===== src/rtl/giocatori_morra_pkg.sv =====
// morra_pkg: move/result encodings, manche floor and FSM states shared by the morra players
package morra_pkg;

    typedef enum logic [1:0] {
        MOVE_NONE = 2'b00,
        MOVE_A    = 2'b01,
        MOVE_B    = 2'b10,
        MOVE_C    = 2'b11
    } move_t;

    typedef enum logic [1:0] {
        MANCHE_INVALID = 2'b00,
        MANCHE_P1      = 2'b01,
        MANCHE_P2      = 2'b10,
        MANCHE_TIE     = 2'b11
    } manche_t;

    typedef enum logic [1:0] {
        PARTITA_RUN = 2'b00,
        PARTITA_P1  = 2'b01,
        PARTITA_P2  = 2'b10,
        PARTITA_TIE = 2'b11
    } partita_t;

    typedef enum logic [1:0] {
        WIN_NONE = 2'b00,
        WIN_P1   = 2'b01,
        WIN_P2   = 2'b10
    } winner_t;

    typedef enum logic [2:0] {
        S_IDLE,
        S_CONFIG,
        S_PLAY,
        S_WAIT,
        S_DONE
    } state_t;

    localparam logic [4:0] MIN_MANCHE = 5'd4;

    // Next move in the cycle 01 -> 10 -> 11 -> 01
    function automatic logic [1:0] rotate_move(input logic [1:0] m);
        return m == MOVE_A ? MOVE_B : m == MOVE_B ? MOVE_C : MOVE_A;
    endfunction

endpackage


===== src/rtl/giocatori_morra_if.sv =====
// giocatori_morra_if: host/judge side signals of the morra player pair
interface giocatori_morra_if;

    logic       START;
    logic [3:0] CFG;
    logic       ACK;
    logic [1:0] MANCHE;
    logic [1:0] PARTITA;
    logic [1:0] PRIMO;
    logic [1:0] SECONDO;
    logic       INIZIA;
    logic       BUSY;
    logic       DONE;
    logic [1:0] RISULTATO;
    logic [3:0] VITTORIE1;
    logic [3:0] VITTORIE2;
    logic [4:0] PAREGGI;
    logic       ERRORE;

    modport master (
        output START, CFG, ACK, MANCHE, PARTITA,
        input  PRIMO, SECONDO, INIZIA, BUSY, DONE, RISULTATO,
               VITTORIE1, VITTORIE2, PAREGGI, ERRORE
    );

    modport slave (
        input  START, CFG, ACK, MANCHE, PARTITA,
        output PRIMO, SECONDO, INIZIA, BUSY, DONE, RISULTATO,
               VITTORIE1, VITTORIE2, PAREGGI, ERRORE
    );

endinterface


===== src/rtl/giocatori_morra_mossa_lfsr.sv =====
// mossa_lfsr: one player's move source, an 8-bit LFSR with the repeat-winning-move ban
module mossa_lfsr
    import morra_pkg::*;
#(
    parameter logic [7:0] SEED = 8'h01
) (
    input  logic       clk,
    input  logic       rst_n,
    input  logic       step,
    input  logic [1:0] forbid,
    output logic [1:0] move
);

    logic [7:0] lfsr;
    logic [1:0] cand;

    // Fibonacci LFSR x^8+x^6+x^5+x^4+1, advanced once per played move
    always_ff @(posedge clk or negedge rst_n) begin
        if (!rst_n)
            lfsr <= SEED;
        else if (step)
            lfsr <= {lfsr[6:0], lfsr[7] ^ lfsr[5] ^ lfsr[4] ^ lfsr[3]};
    end

    // forbid is MOVE_NONE unless this player won last; a candidate is never 00 so no extra gating
    always_comb begin
        cand = lfsr[1:0] == MOVE_NONE ? MOVE_A : lfsr[1:0];
        move = cand == forbid ? rotate_move(cand) : cand;
    end

endmodule


===== src/rtl/giocatori_morra.sv =====
// giocatori_morra: two LFSR morra players sequencing a match against an external judge
module giocatori_morra
    import morra_pkg::*;
#(
    parameter logic [7:0] SEED1 = 8'hA5,
    parameter logic [7:0] SEED2 = 8'h3C
) (
    input logic              clk,
    input logic              rst_n,
    giocatori_morra_if.slave bus
);

    state_t     state;
    logic [4:0] max_q;
    logic [5:0] played;
    logic [1:0] mv1;
    logic [1:0] mv2;
    logic [1:0] rec_win;
    logic [1:0] rec_mv;
    logic [1:0] win_nxt;
    logic [1:0] mv_nxt;
    logic [1:0] forbid1;
    logic [1:0] forbid2;
    logic [1:0] move1;
    logic [1:0] move2;
    logic [5:0] played_nxt;
    logic       sample;
    logic       counted;
    logic       over;
    logic       step;

    // The record seen by the next move already includes the manche being sampled now
    always_comb begin
        sample     = state == S_WAIT && !bus.START;
        win_nxt    = sample && bus.MANCHE == MANCHE_P1 ? WIN_P1 :
                     sample && bus.MANCHE == MANCHE_P2 ? WIN_P2 : rec_win;
        mv_nxt     = sample && bus.MANCHE == MANCHE_P1 ? mv1 :
                     sample && bus.MANCHE == MANCHE_P2 ? mv2 : rec_mv;
        forbid1    = win_nxt == WIN_P1 ? mv_nxt : MOVE_NONE;
        forbid2    = win_nxt == WIN_P2 ? mv_nxt : MOVE_NONE;
        counted    = bus.MANCHE != MANCHE_INVALID;
        played_nxt = played + {5'd0, counted};
        over       = played_nxt > {1'b0, max_q};
        step       = !bus.START && (state == S_CONFIG ||
                     (state == S_WAIT && bus.PARTITA == PARTITA_RUN && !over));
    end

    mossa_lfsr #(.SEED(SEED1)) u_primo (
        .clk    (clk),
        .rst_n  (rst_n),
        .step   (step),
        .forbid (forbid1),
        .move   (move1)
    );

    mossa_lfsr #(.SEED(SEED2)) u_secondo (
        .clk    (clk),
        .rst_n  (rst_n),
        .step   (step),
        .forbid (forbid2),
        .move   (move2)
    );

    // Match FSM with registered outputs; START restarts from any state
    always_ff @(posedge clk or negedge rst_n) begin
        if (!rst_n) begin
            state         <= S_IDLE;
            max_q         <= '0;
            played        <= '0;
            mv1           <= '0;
            mv2           <= '0;
            rec_win       <= WIN_NONE;
            rec_mv        <= MOVE_NONE;
            bus.PRIMO     <= '0;
            bus.SECONDO   <= '0;
            bus.INIZIA    <= 1'b0;
            bus.BUSY      <= 1'b0;
            bus.DONE      <= 1'b0;
            bus.RISULTATO <= '0;
            bus.VITTORIE1 <= '0;
            bus.VITTORIE2 <= '0;
            bus.PAREGGI   <= '0;
            bus.ERRORE    <= 1'b0;
        end else if (bus.START) begin
            state         <= S_CONFIG;
            max_q         <= MIN_MANCHE + {1'b0, bus.CFG};
            played        <= '0;
            rec_win       <= WIN_NONE;
            rec_mv        <= MOVE_NONE;
            bus.PRIMO     <= bus.CFG[3:2];
            bus.SECONDO   <= bus.CFG[1:0];
            bus.INIZIA    <= 1'b1;
            bus.BUSY      <= 1'b1;
            bus.DONE      <= 1'b0;
            bus.RISULTATO <= '0;
            bus.VITTORIE1 <= '0;
            bus.VITTORIE2 <= '0;
            bus.PAREGGI   <= '0;
            bus.ERRORE    <= 1'b0;
        end else begin
            case (state)
                S_CONFIG: begin
                    state       <= S_PLAY;
                    bus.INIZIA  <= 1'b0;
                    bus.PRIMO   <= move1;
                    bus.SECONDO <= move2;
                    mv1         <= move1;
                    mv2         <= move2;
                end
                S_PLAY: begin
                    state       <= S_WAIT;
                    bus.PRIMO   <= MOVE_NONE;
                    bus.SECONDO <= MOVE_NONE;
                end
                S_WAIT: begin
                    rec_win       <= win_nxt;
                    rec_mv        <= mv_nxt;
                    played        <= played_nxt;
                    bus.VITTORIE1 <= bus.MANCHE == MANCHE_P1 && bus.VITTORIE1 != 4'hF ?
                                     bus.VITTORIE1 + 4'd1 : bus.VITTORIE1;
                    bus.VITTORIE2 <= bus.MANCHE == MANCHE_P2 && bus.VITTORIE2 != 4'hF ?
                                     bus.VITTORIE2 + 4'd1 : bus.VITTORIE2;
                    bus.PAREGGI   <= bus.MANCHE == MANCHE_TIE && bus.PAREGGI != 5'h1F ?
                                     bus.PAREGGI + 5'd1 : bus.PAREGGI;
                    if (bus.PARTITA != PARTITA_RUN) begin
                        state         <= S_DONE;
                        bus.RISULTATO <= bus.PARTITA;
                        bus.BUSY      <= 1'b0;
                        bus.DONE      <= 1'b1;
                    end else if (over) begin
                        state         <= S_DONE;
                        bus.RISULTATO <= PARTITA_RUN;
                        bus.ERRORE    <= 1'b1;
                        bus.BUSY      <= 1'b0;
                        bus.DONE      <= 1'b1;
                    end else begin
                        state       <= S_PLAY;
                        bus.PRIMO   <= move1;
                        bus.SECONDO <= move2;
                        mv1         <= move1;
                        mv2         <= move2;
                    end
                end
                S_DONE: begin
                    if (bus.ACK) begin
                        state    <= S_IDLE;
                        bus.DONE <= 1'b0;
                    end
                end
                default: ;
            endcase
        end
    end

endmodule


===== src/flat_wrapper.sv =====
// flat-port wrapper written by rule: the top's interface ports become plain ports
module giocatori_morra_flat import morra_pkg::*;
#(
    parameter logic [7:0] SEED1 = 8'hA5,
    parameter logic [7:0] SEED2 = 8'h3C
)
  (clk, rst_n, bus_START, bus_CFG, bus_ACK, bus_MANCHE, bus_PARTITA, bus_PRIMO, bus_SECONDO, bus_INIZIA, bus_BUSY, bus_DONE, bus_RISULTATO, bus_VITTORIE1, bus_VITTORIE2, bus_PAREGGI, bus_ERRORE);
  giocatori_morra_if bus_i ();
  input logic clk;
  input logic rst_n;
  input wire logic [$bits(bus_i.START)-1:0] bus_START;
  input wire logic [$bits(bus_i.CFG)-1:0] bus_CFG;
  input wire logic [$bits(bus_i.ACK)-1:0] bus_ACK;
  input wire logic [$bits(bus_i.MANCHE)-1:0] bus_MANCHE;
  input wire logic [$bits(bus_i.PARTITA)-1:0] bus_PARTITA;
  output wire logic [$bits(bus_i.PRIMO)-1:0] bus_PRIMO;
  output wire logic [$bits(bus_i.SECONDO)-1:0] bus_SECONDO;
  output wire logic [$bits(bus_i.INIZIA)-1:0] bus_INIZIA;
  output wire logic [$bits(bus_i.BUSY)-1:0] bus_BUSY;
  output wire logic [$bits(bus_i.DONE)-1:0] bus_DONE;
  output wire logic [$bits(bus_i.RISULTATO)-1:0] bus_RISULTATO;
  output wire logic [$bits(bus_i.VITTORIE1)-1:0] bus_VITTORIE1;
  output wire logic [$bits(bus_i.VITTORIE2)-1:0] bus_VITTORIE2;
  output wire logic [$bits(bus_i.PAREGGI)-1:0] bus_PAREGGI;
  output wire logic [$bits(bus_i.ERRORE)-1:0] bus_ERRORE;
  assign bus_i.START = bus_START;
  assign bus_i.CFG = bus_CFG;
  assign bus_i.ACK = bus_ACK;
  assign bus_i.MANCHE = bus_MANCHE;
  assign bus_i.PARTITA = bus_PARTITA;
  assign bus_PRIMO = bus_i.PRIMO;
  assign bus_SECONDO = bus_i.SECONDO;
  assign bus_INIZIA = bus_i.INIZIA;
  assign bus_BUSY = bus_i.BUSY;
  assign bus_DONE = bus_i.DONE;
  assign bus_RISULTATO = bus_i.RISULTATO;
  assign bus_VITTORIE1 = bus_i.VITTORIE1;
  assign bus_VITTORIE2 = bus_i.VITTORIE2;
  assign bus_PAREGGI = bus_i.PAREGGI;
  assign bus_ERRORE = bus_i.ERRORE;
  giocatori_morra #(.SEED1(SEED1), .SEED2(SEED2)) u_core (.clk(clk), .rst_n(rst_n), .bus(bus_i));
endmodule

===== config.mk =====
export PLATFORM = asap7
export DESIGN_NAME = giocatori_morra_flat
export DESIGN_NICKNAME = d
export VERILOG_FILES = /design/src/rtl/giocatori_morra_pkg.sv /design/src/rtl/giocatori_morra_if.sv /design/src/rtl/giocatori_morra_mossa_lfsr.sv /design/src/rtl/giocatori_morra.sv /design/src/flat_wrapper.sv
export SDC_FILE = /design/constraint.sdc
export NUM_CORES = 1
export LEC_CHECK = 0
export BUFFER_PORTS_ARGS = -buffer_cell BUFx4_ASAP7_75t_R
export CAP_MARGIN = 20
export CORE_AREA = 2.5 2.5 10.4 16.5
export CORNER = TC
export DETAILED_ROUTE_END_ITERATION = 10
export DIE_AREA = 0 0 12.9 19
export GPL_TIMING_DRIVEN = 0
export PLACE_DENSITY = 0.69
export SLEW_MARGIN = 15
export SYNTH_ARGS = -nofsm -noshare
export SYNTH_HDL_FRONTEND = slang
export SYNTH_SLANG_ARGS = --single-unit

===== constraint.sdc =====
# times in ps, capacitances in fF
create_clock -name clk -period 460 [get_ports clk]
set_clock_uncertainty 10 [all_clocks]
set_input_delay 23 -clock clk [delete_from_list [all_inputs] [get_ports clk]]
set_output_delay 23 -clock clk [all_outputs]
set_load 2 [all_outputs]

# Word level (Yosys, flattened, before mapping)

Cells that the tools add are included.

$add $sub $neg: 5
Multipliers: 0
Div/mod/pow operators: 0
Order comparisons: 1
Equal/unequal tests: 25
Shifts and indexed selects: 0
Mux-type cells: 62
Bitwise operators: 7
Reductions and logical operators: 37

Operator list:

| cell                  | count |
|---|---|
| $mux W2               | 28 |
| $mux W4               | 6 |
| $reduce_bool A2 Y1    | 9 |
| $mux W5               | 3 |
| $mux W1               | 13 |
| $mux W3               | 4 |
| $mux W6               | 2 |
| $pmux W2 S3           | 2 |
| $pmux W3 S4           | 1 |
| $eq A2 B2 Y1 const B  | 5 |
| $reduce_and A2 Y1     | 5 |
| $logic_and A1 B1 Y1   | 9 |
| $ne A3 B3 Y1 const B  | 3 |
| $reduce_and A3 Y1     | 3 |
| $add A4 B1 Y4 const B | 2 |
| $eq A2 B1 Y1 const B  | 4 |
| $ne A4 B4 Y1 const B  | 2 |
| $pmux W2 S2           | 2 |
| $add A6 B1 Y6         | 1 |
| $eq A3 B2 Y1 const B  | 2 |
| $gt A6 B5 Y1          | 1 |
| $logic_not A2 Y1      | 3 |
| $ne A2 B2 Y1 const B  | 3 |
| $reduce_bool A3 Y1    | 2 |
| 15 further kinds      | 22 |

Bits in registers: 61
Bits in latches: 0
Bits in writable memories: 0
Bits in read-only memories: 0
Output and inout port bits: 23
Logic and storage cells: 156
Memories kept: 0

# Depth between registers and ports, before layout

Gate-level depths: netlist of run 1.

Depth after elaboration: 13
Gate-level depth with buffers: 10
Gate-level depth less buffers: 7

# Modules after synthesis

From an unflattened synthesis of run 1, not the netlist that was laid out.

Cell total of the unflattened synthesis: 356
Area, all modules: 50.330 µm²

By module, submodules not included:

| module          | instances | cells an instance | area each (µm²) |
|---|---|---|---|
| giocatori_morra | 1         | 276               | 38.316 |
| mossa_lfsr      | 2         | 40                | 6.007 |

# Worst setup path before layout of run 1

Ideal clock, no wire load.

Path type: register -> register
Start: register u_core.state[1]
End: register u_core.bus.PRIMO[1] (netlist name)
Library setup time: 18.9 ps
Arrival time: 322.9 ps
Required time: 431.1 ps
Path slack: 108.2 ps
Stages on the path, launching flop included: 8
Path buffers: 0
Cell sequence: DFFASRHQNx1 > OR2x2 > OR5x1 > AO221x2 > NAND2x1 > AO32x1 > AO22x1 > OA21x2

Word-level cells in the longest chain between the ends: 13
Elaborated cells on any way between the ends: 22
Classes of those cells: 7 x eq/ne; 10 x mux; 5 x reduce/logical

RTL lines:

| element                | line                                          | text |
|---|---|---|
| from (decl)            | giocatori_morra.sv:13                         | `state_t state;` |
| from (signal assigned) | giocatori_morra.sv:67                         | `state <= S_IDLE;` |
| from (signal assigned) | giocatori_morra.sv:85                         | `state <= S_CONFIG;` |
| from (signal assigned) | giocatori_morra.sv:103                        | `state <= S_PLAY;` |
| $eq A3 B2 Y1           | giocatori_morra.sv:34, giocatori_morra.sv:101 |  |
| $logic_and A1 B1 Y1    | giocatori_morra.sv:34                         | `sample = state == S_WAIT && !bus.START;` |
| $logic_and A1 B1 Y1    | giocatori_morra.sv:36, giocatori_morra.sv:38  |  |
| $mux W2                | giocatori_morra.sv:36                         | `sample && bus.MANCHE == MANCHE_P2 ? WIN_P2 : rec_win;` |
| $mux W2                | giocatori_morra.sv:35                         | `win_nxt = sample && bus.MANCHE == MANCHE_P1 ? WIN_P1 :` |
| $eq A2 B1 Y1           | giocatori_morra.sv:39                         | `forbid1 = win_nxt == WIN_P1 ? mv_nxt : MOVE_NONE;` |
| $mux W2                | giocatori_morra.sv:39                         |  |
| $eq A2 B2 Y1           | giocatori_morra_mossa_lfsr.sv:28              | `move = cand == forbid ? rotate_move(cand) : cand;` |
| $mux W2                | giocatori_morra_mossa_lfsr.sv:28              |  |
| $mux W2                | giocatori_morra.sv:130                        | `end else if (over) begin` |
| $mux W2                | giocatori_morra.sv:125                        | `if (bus.PARTITA != PARTITA_RUN) begin` |
| $pmux W2 S3            | giocatori_morra.sv:101                        | `case (state)` |
| $mux W2                | giocatori_morra.sv:84                         | `end else if (bus.START) begin` |

Parallel ways exist; a longest one is shown, timed or not. The select of a mux whose other input is x is not followed.
A chain may end at the register's enable or synchronous reset.

# Worst setup path in the final report of run 1

Start: register u_core.state[1]
End: register u_core.bus.PRIMO[1] (netlist name)

Word-level cells in the longest chain between the ends: 13
Elaborated cells on any way between the ends: 22
Classes of those cells: 7 x eq/ne; 10 x mux; 5 x reduce/logical

RTL lines:

| element             | line |
|---|---|
| $eq A3 B2 Y1        | giocatori_morra.sv:34, giocatori_morra.sv:101 |
| $logic_and A1 B1 Y1 | giocatori_morra.sv:34 |
| $logic_and A1 B1 Y1 | giocatori_morra.sv:36, giocatori_morra.sv:38 |
| $mux W2             | giocatori_morra.sv:36 |
| $mux W2             | giocatori_morra.sv:35 |
| $eq A2 B1 Y1        | giocatori_morra.sv:39 |
| $mux W2             | giocatori_morra.sv:39 |
| $eq A2 B2 Y1        | giocatori_morra_mossa_lfsr.sv:28 |
| $mux W2             | giocatori_morra_mossa_lfsr.sv:28 |
| $mux W2             | giocatori_morra.sv:130 |
| $mux W2             | giocatori_morra.sv:125 |
| $pmux W2 S3         | giocatori_morra.sv:101 |
| $mux W2             | giocatori_morra.sv:84 |

Parallel ways exist; a longest one is shown, timed or not. The select of a mux whose other input is x is not followed.

==> flow_summary_export.csv, run 1 <==
group,metric,value,unit
worst_setup_path,required,495,ps
timing,grt_setup_unrepaired,"false",
cells_and_area,nets,494,
synth,syn_avg_cell_area,0.146,µm²
cells_and_area,ff_latch_area,23.1,µm²
worst_setup_path,reg2reg_setup_slack,75,ps
grt,grt-ovfl-total,0,
routing,drt-pass1-iter-count,4,
timing,hold_violations,0,
timing,slew_viol_final,0,
worst_setup_path,crit_path_start,"u_core.state[1]",
clock_tree,cts-root-buf,"BUFx4",
placed_design,io_buffer_count,32,
clock_tree,cts.reportedPaths.clkPinSlew,21,ps
grt,grt_first_pass_wirelength,1840,µm
grt,track_usage,5.84,%
cells_and_area,nFillCells,627,
clock_tree,clk_path_buf_depth,2,
floorplanning,core-area,108,µm²
synth,synth_seq_cells,61,
worst_hold_path,hold_class,"input port to flop",
routing,avgRoutedWirePerCell,1.99,µm
outcome,status,"complete, no violations",
clock_tree,clock-sinks,61,
clock_tree,postCtsSetupBuffers,0,
routing,ant_nets,0,
cells_and_area,drive_gt1_share,30.4,%
power_and_ir_drop,p_leak,47.4,nW
cells_and_area,diodes,0,
placed_design,gp_congestion,0.554,
clock_tree,cts_resized,0,
worst_setup_path,critPathCapture,"u_core.bus.PRIMO[1]",
grt,grtUsagem4,1.03,%
routing,routed_wl,1180,µm
floorplanning,die_w,12.9,µm
routing,vias_per_cell,6.43,
synth,synth_area_leaders,"DFFASRHQNx1, AOI21x1, AND3x1, INVx1, NAND2x1",
power_and_ir_drop,peakVddDrop,0.00219,V
routing,first_iter_violations,71,
grt,grtUsagem3,14.0,%
synth,yosysWarnings,1,
synth,syn-cell-area,52.9,µm²
worst_setup_path,rr_worst_depth,7,
timing,tightest_slew,143,ps
timing,whs,1.76,ps
timing,min_period_over_period,83.7,%
power_and_ir_drop,p_per_area,8120,nW/µm²
floorplanning,dieArea,245,µm²
synth,yosysTopAreaCell,"DFFASRHQNx1",
grt,grt_max_degree,33,
floorplanning,initial_core_util,49.0,%
grt,first_global_vias,3625,
grt,use_m2,10.3,%
timing,min_period,385,ps
floorplanning,rows,51,
timing,tns,0,ps
synth,ys_seq_area_share,43.7,%
cells_and_area,area_growth,23.1,%
floorplanning,die_h,19,µm
synth,synth_cells,362,
worst_setup_path,setup.worst_path.class,"flop to flop",
synth,yosysTopAreaCellShare,43.7,%
clock_tree,cts_tree,"done",
worst_setup_path,r2r-start,"u_core.state[1]",
clock_tree,cts_buffers,9,
timing,finalSetupViolations,0,
clock_tree,cts-htree-levels,3,
clock_tree,clkLatencyLatePin,64,ps
clock_tree,hold_buffers,15,
timing,timing.fmax,2.60,GHz
cells_and_area,mostFrequentLayoutCells,"DFFASRHQNx1, TIEHIx1, INVx1, BUFx4, AND3x1",
floorplanning,pin_count,35,
synth,synth_cell_types,38,
run,drv_cap,0,
worst_setup_path,worstSetupEndpointType,"flop",
placed_design,dpl.hpwl,882,µm
routing,drc,0,
worst_setup_path,cp.arrival,420,ps
cells_and_area,multi_input_area,25.9,µm²
worst_setup_path,reg2reg_to,"u_core.bus.PRIMO[1]",
timing,relSlewSlack,55.5,%
routing,vias,3787,
grt,busiest_layer,"M3",
worst_setup_path,start_kind,"flop",
worst_setup_path,critPathMaxFanout,7,
[sequential cells by signal, summed over array words and instances, names as in the netlist, 3 cells and up]
register,count
u_core.bus.VITTORIE2,4
u_core.max_q,5
u_core.u_primo.lfsr,8
u_core.u_secondo.lfsr,8
u_core.bus.PAREGGI,5
u_core.state,3
u_core.bus.VITTORIE1,4
u_core.played,6
[report_power, final]
part           switching [mW]  leakage [nW]  total (mW)  internal [mW]
clock network          0.0571          2.75       0.140         0.0829
logic                  0.0845          34.4       0.179         0.0946
registers              0.0348          10.3       0.209          0.174
total                   0.176          47.4       0.528          0.352
[cells in the mapped netlist, drive strengths merged]
master / count
TIEHI: 1
AO31: 4
OA31: 1
OAI21: 7
XOR2: 3
AO211: 1
AND5: 1
BUF: 18
AOI22: 4
OR4: 5
AOI221: 2
OR3: 13
AO21: 18
NOR3: 1
DFFASRHQN: 61
OA22: 2
NAND2: 23
OAI22: 1
AO22: 3
OA211: 7
XNOR2: 10
OR5: 4
AO32: 9
AO221: 4
OR2: 8
AOI211: 2
NOR2: 14
AND2: 13
AND4: 3
INV: 44
AND3: 34
OA21: 13
AOI21: 28
[per-stage QoR]
| stage | total power [mW] | setup WS (ps) | cells | util, % | area, µm² |
|---|---|---|---|---|---|
| global placement | 0.387 | 83.6 | 556 | 57.3 | 61.7 |
| detailed placement | 0.390 | 82.9 | 556 | 57.3 | 61.7 |
| finish | 0.528 | 75.1 | 589 | 60.4 | 65.1 |
| CTS | 0.530 | 77.6 | 587 | 60.2 | 64.9 |
| global route | 0.546 | 67.8 | 589 | 60.4 | 65.1 |
| floorplan | 0.354 | 108 | 422 | - | 55.5 |
[worst min path at each step]
stage / start / to / slack [ps] / cells past startpoint
final: bus_START / u_core.max_q[2] / 2 / 4
after global routing: bus_START / u_core.max_q[2] / 0.6 / 4
after CTS: bus_PARTITA[0] / u_core.bus.RISULTATO[0] / 0.4 / 4
after detailed placement: bus_CFG[1] / u_core.max_q[1] / 47 / 2
after global placement: u_core.u_secondo.lfsr[6] / u_core.u_secondo.lfsr[6] / 47 / 1
after floorplan: rst_n / u_core.u_primo.lfsr[0] / -14 / 0
[final cells by class]
class	count	share of cell area (%)
buffer	18	2.87
tie	61	4.10
clock buffer	15	3.11
tap	102	4.57
sequential	61	35.5
clock inverter	1	0.134
timing repair buffer	49	6.92
multi-input combinational	238	39.8
inverter	44	2.96
[cells by family (layout without fill, tap and decap cells)]
group / after synthesis / in the layout / share of synthesized area, %
AO/OA/AOI/OAI: 106 / 106 / 24.6
XOR/XNOR: 13 / 13 / 3.94
buffers and inverters: 62 / 127 / 7.17
flip-flops: 61 / 61 / 43.7
other: 1 / 61 / 0.0827
AND/OR/NAND/NOR: 119 / 119 / 20.5
[layer usage]
metal	wire (µm)	share of wire, %	vias to the layer above
M5	42	3.6	0
M7	0	0	-
M4	59	5.0	40
M6	0	0	0
M1	-	-	1445
M2	370	31	2146
M3	702	60	156
[worst max-delay path: stages, from the launching register on]
cell         delay (ps)
DFFASRHQNx1          86
OR2x2                35
OR5x1                68
AO221x2              54
NAND2x1              32
AO32x1               37
AO22x1               25
OA21x2               21
(Power assumes the default switching activity.)
==> run 2, diff against run 1 <==
--- a/config.mk
+++ b/config.mk
@@ -12,7 +12,7 @@
 export DETAILED_ROUTE_END_ITERATION = 10
 export DIE_AREA = 0 0 12.9 19
 export GPL_TIMING_DRIVEN = 0
-export PLACE_DENSITY = 0.69
+export PLACE_DENSITY = 0.72
 export SLEW_MARGIN = 15
 export SYNTH_ARGS = -nofsm -noshare
 export SYNTH_HDL_FRONTEND = slang
==> constraint.sdc (replaced) <==
# times in ps, capacitances in fF
create_clock -name clk -period 340 [get_ports clk]
set_clock_uncertainty 10 [all_clocks]
set_input_delay 17 -clock clk [delete_from_list [all_inputs] [get_ports clk]]
set_output_delay 17 -clock clk [all_outputs]
set_load 2 [all_outputs]
==> flow_summary_export.csv, run 2 (synthesis gave the netlist of run 1 again) <==
group,metric,value,unit
outcome,status,"finished with violations",
outcome,violations,"setup timing",
clock_tree,cts-root-buf,"BUFx4",
cells_and_area,fin_area,68.2,µm²
timing,grt_setup_unrepaired,"true",
placed_design,io_buffer_count,32,
grt,first_global_vias,3785,
cells_and_area,fin_util,63.3,%
placed_design,gp_congestion,0.558,
worst_setup_path,critPathMaxFanout,10,
routing,vias_per_cell,6.47,
timing,tns,-175,ps
timing,whs,3.96,ps
timing,relSlewSlack,79.6,%
routing,first_iter_violations,63,
floorplanning,die_h,19,µm
cells_and_area,nets,519,
worst_setup_path,start_kind,"flop",
timing,slew_viol_final,0,
worst_setup_path,required,372,ps
grt,grt_max_degree,54,
clock_tree,clkLatencyLatePin,62,ps
power_and_ir_drop,p_per_area,10700,nW/µm²
clock_tree,clock-sinks,61,
clock_tree,cts_buffers,9,
cells_and_area,area_growth,29.0,%
floorplanning,core-area,108,µm²
routing,drt-pass1-iter-count,4,
routing,ant_nets,0,
placed_design,post_dp_cell_area,61.8,µm²
grt,track_usage,6.13,%
power_and_ir_drop,peakVddDrop,0.00266,V
cells_and_area,top_regs,"u_core.u_primo.lfsr: 8 flops, u_core.u_secondo.lfsr: 8 flops, u_core.played: 6 flops",
timing,tightest_slew,65.4,ps
timing,finalSetupViolations,23,
floorplanning,die_w,12.9,µm
floorplanning,initial_core_util,49.0,%
power_and_ir_drop,p_leak,52.9,nW
routing,vias,3970,
floorplanning,pin_count,35,
placed_design,dpl.hpwl,885,µm
timing,min_period_over_period,103,%
routing,avgRoutedWirePerCell,2.00,µm
clock_tree,clk_path_buf_depth,2,
grt,grt_first_pass_wirelength,1930,µm
timing,min_period,352,ps
clock_tree,cts_tree,"done",
timing,hold_violations,0,
cells_and_area,final_cell_count_no_fill,614,
run,drv_cap,0,
placed_design,placed_cells,556,
worst_setup_path,critPathMaxStageDelay,77,ps
timing,layout_setup_ws,-11.6,ps
timing,timing.fmax,2.84,GHz
routing,drc,0,
clock_tree,cts-htree-levels,3,
grt,grt-ovfl-total,0,
power_and_ir_drop,power,0.729,mW
worst_hold_path,hold_class,"input port to flop",
floorplanning,rows,51,
cells_and_area,diodes,0,
routing,routed_wl,1230,µm
worst_setup_path,setup.worst_path.class,"flop to flop",
worst_setup_path,cp_cell_sequence,"OR3x1, OA22x2, OA211x2, AOI221x1, OA31x2, NAND2x2, BUFx6f, AOI21x1",
worst_setup_path,cp.arrival,384,ps
clock_tree,cts.reportedPaths.clkPinSlew,22,ps
placed_design,dp_slack,-35.9,ps
worst_setup_path,worstSetupEndpointType,"flop",
worst_setup_path,slowest_stage,"DFFASRHQNx1",
cells_and_area,drive_gt1_share,34.6,%
cells_and_area,mostFrequentLayoutCells,"DFFASRHQNx1, TIEHIx1, INVx1, BUFx4, AND3x1",
floorplanning,dieArea,245,µm²
## run 2: cell count changes in the layout (fill, tap and decap cells not counted)
cell and delta:
BUFx3 +20, BUFx16f +2, BUFx6f +2, NAND2x1 -2, NAND2x2 +2, AND2x2 -1
AND2x4 +1, AND5x1 -1, AND5x2 +1, BUFx2 +1, INVx1 -1, INVx2 +1
## run 2: power breakdown
| part | internal [mW] | switching (mW) |
|---|---|---|
| combinational | 0.138 | 0.122 |
| sequential | 0.236 | 0.0438 |
| clock | 0.112 | 0.0771 |
| total | 0.486 | 0.243 |
## run 2: final cells by class
class                           instances  area, µm²
Timing Repair Buffer                   74       7.22
Tie cell                               61       2.67
Clock buffer                           15       2.03
Sequential cell                        61       23.1
Fill cell                             596       39.6
Inverter                               44       1.94
Tap cell                              102       2.97
Multi-Input combinational cell        238       26.3
Buffer                                 18       1.91
Clock inverter                          1     0.0875
## run 2: worst max-delay path: cells and delay by family (launching register included)
| kind | cells | cell delay (ps) |
|---|---|---|
| buffers and inverters | 1 | 26 |
| AND/OR/NAND/NOR | 2 | 54 |
| flip-flops | 1 | 77 |
| AO/OA/AOI/OAI | 5 | 161 |
## run 2: final timing paths
kind                                  from                       end  slack [ps]  cells after the start
setup reg to reg           u_core.max_q[0]  u_core.u_secondo.lfsr[0]         -12                      8
hold reg to reg              u_core.mv1[0]             u_core.mv1[0]          47                      1
hold / removal               bus_MANCHE[1]   u_core.bus.VITTORIE1[0]           4                      4
setup / recovery           u_core.max_q[0]  u_core.u_secondo.lfsr[0]         -12                      8
max in group asynchronous            rst_n          u_core.rec_mv[0]         219                      7
min in group asynchronous            rst_n   u_core.bus.VITTORIE2[2]           7                      5
## run 2: routing by layer
| metal | routed length (µm) | up-vias | part of all wire (%) | GRT usage [%] |
|---|---|---|---|---|
| M1 | - | 1495 | - | - |
| M5 | 47 | 0 | 3.8 | 2.24 |
| M2 | 358 | 2239 | 29 | 10.3 |
| M4 | 70 | 42 | 5.7 | 1.04 |
| M6 | 0 | 0 | 0 | 0 |
| M7 | 0 | - | 0 | 0 |
| M3 | 755 | 194 | 61 | 15.5 |
## run 2: repair_timing
| item | 4_1_cts | 5_1_grt |
|---|---|---|
| resized for setup | 4 | 5 |
| setup buffers | 15 | 3 |
| cloned | 1 | 0 |
| hold endpoints to repair | 71 | 0 |
| setup endpoints to repair | 30 | 32 |
| hold buffers | 21 | 0 |
| pin swaps | 6 | 4 |
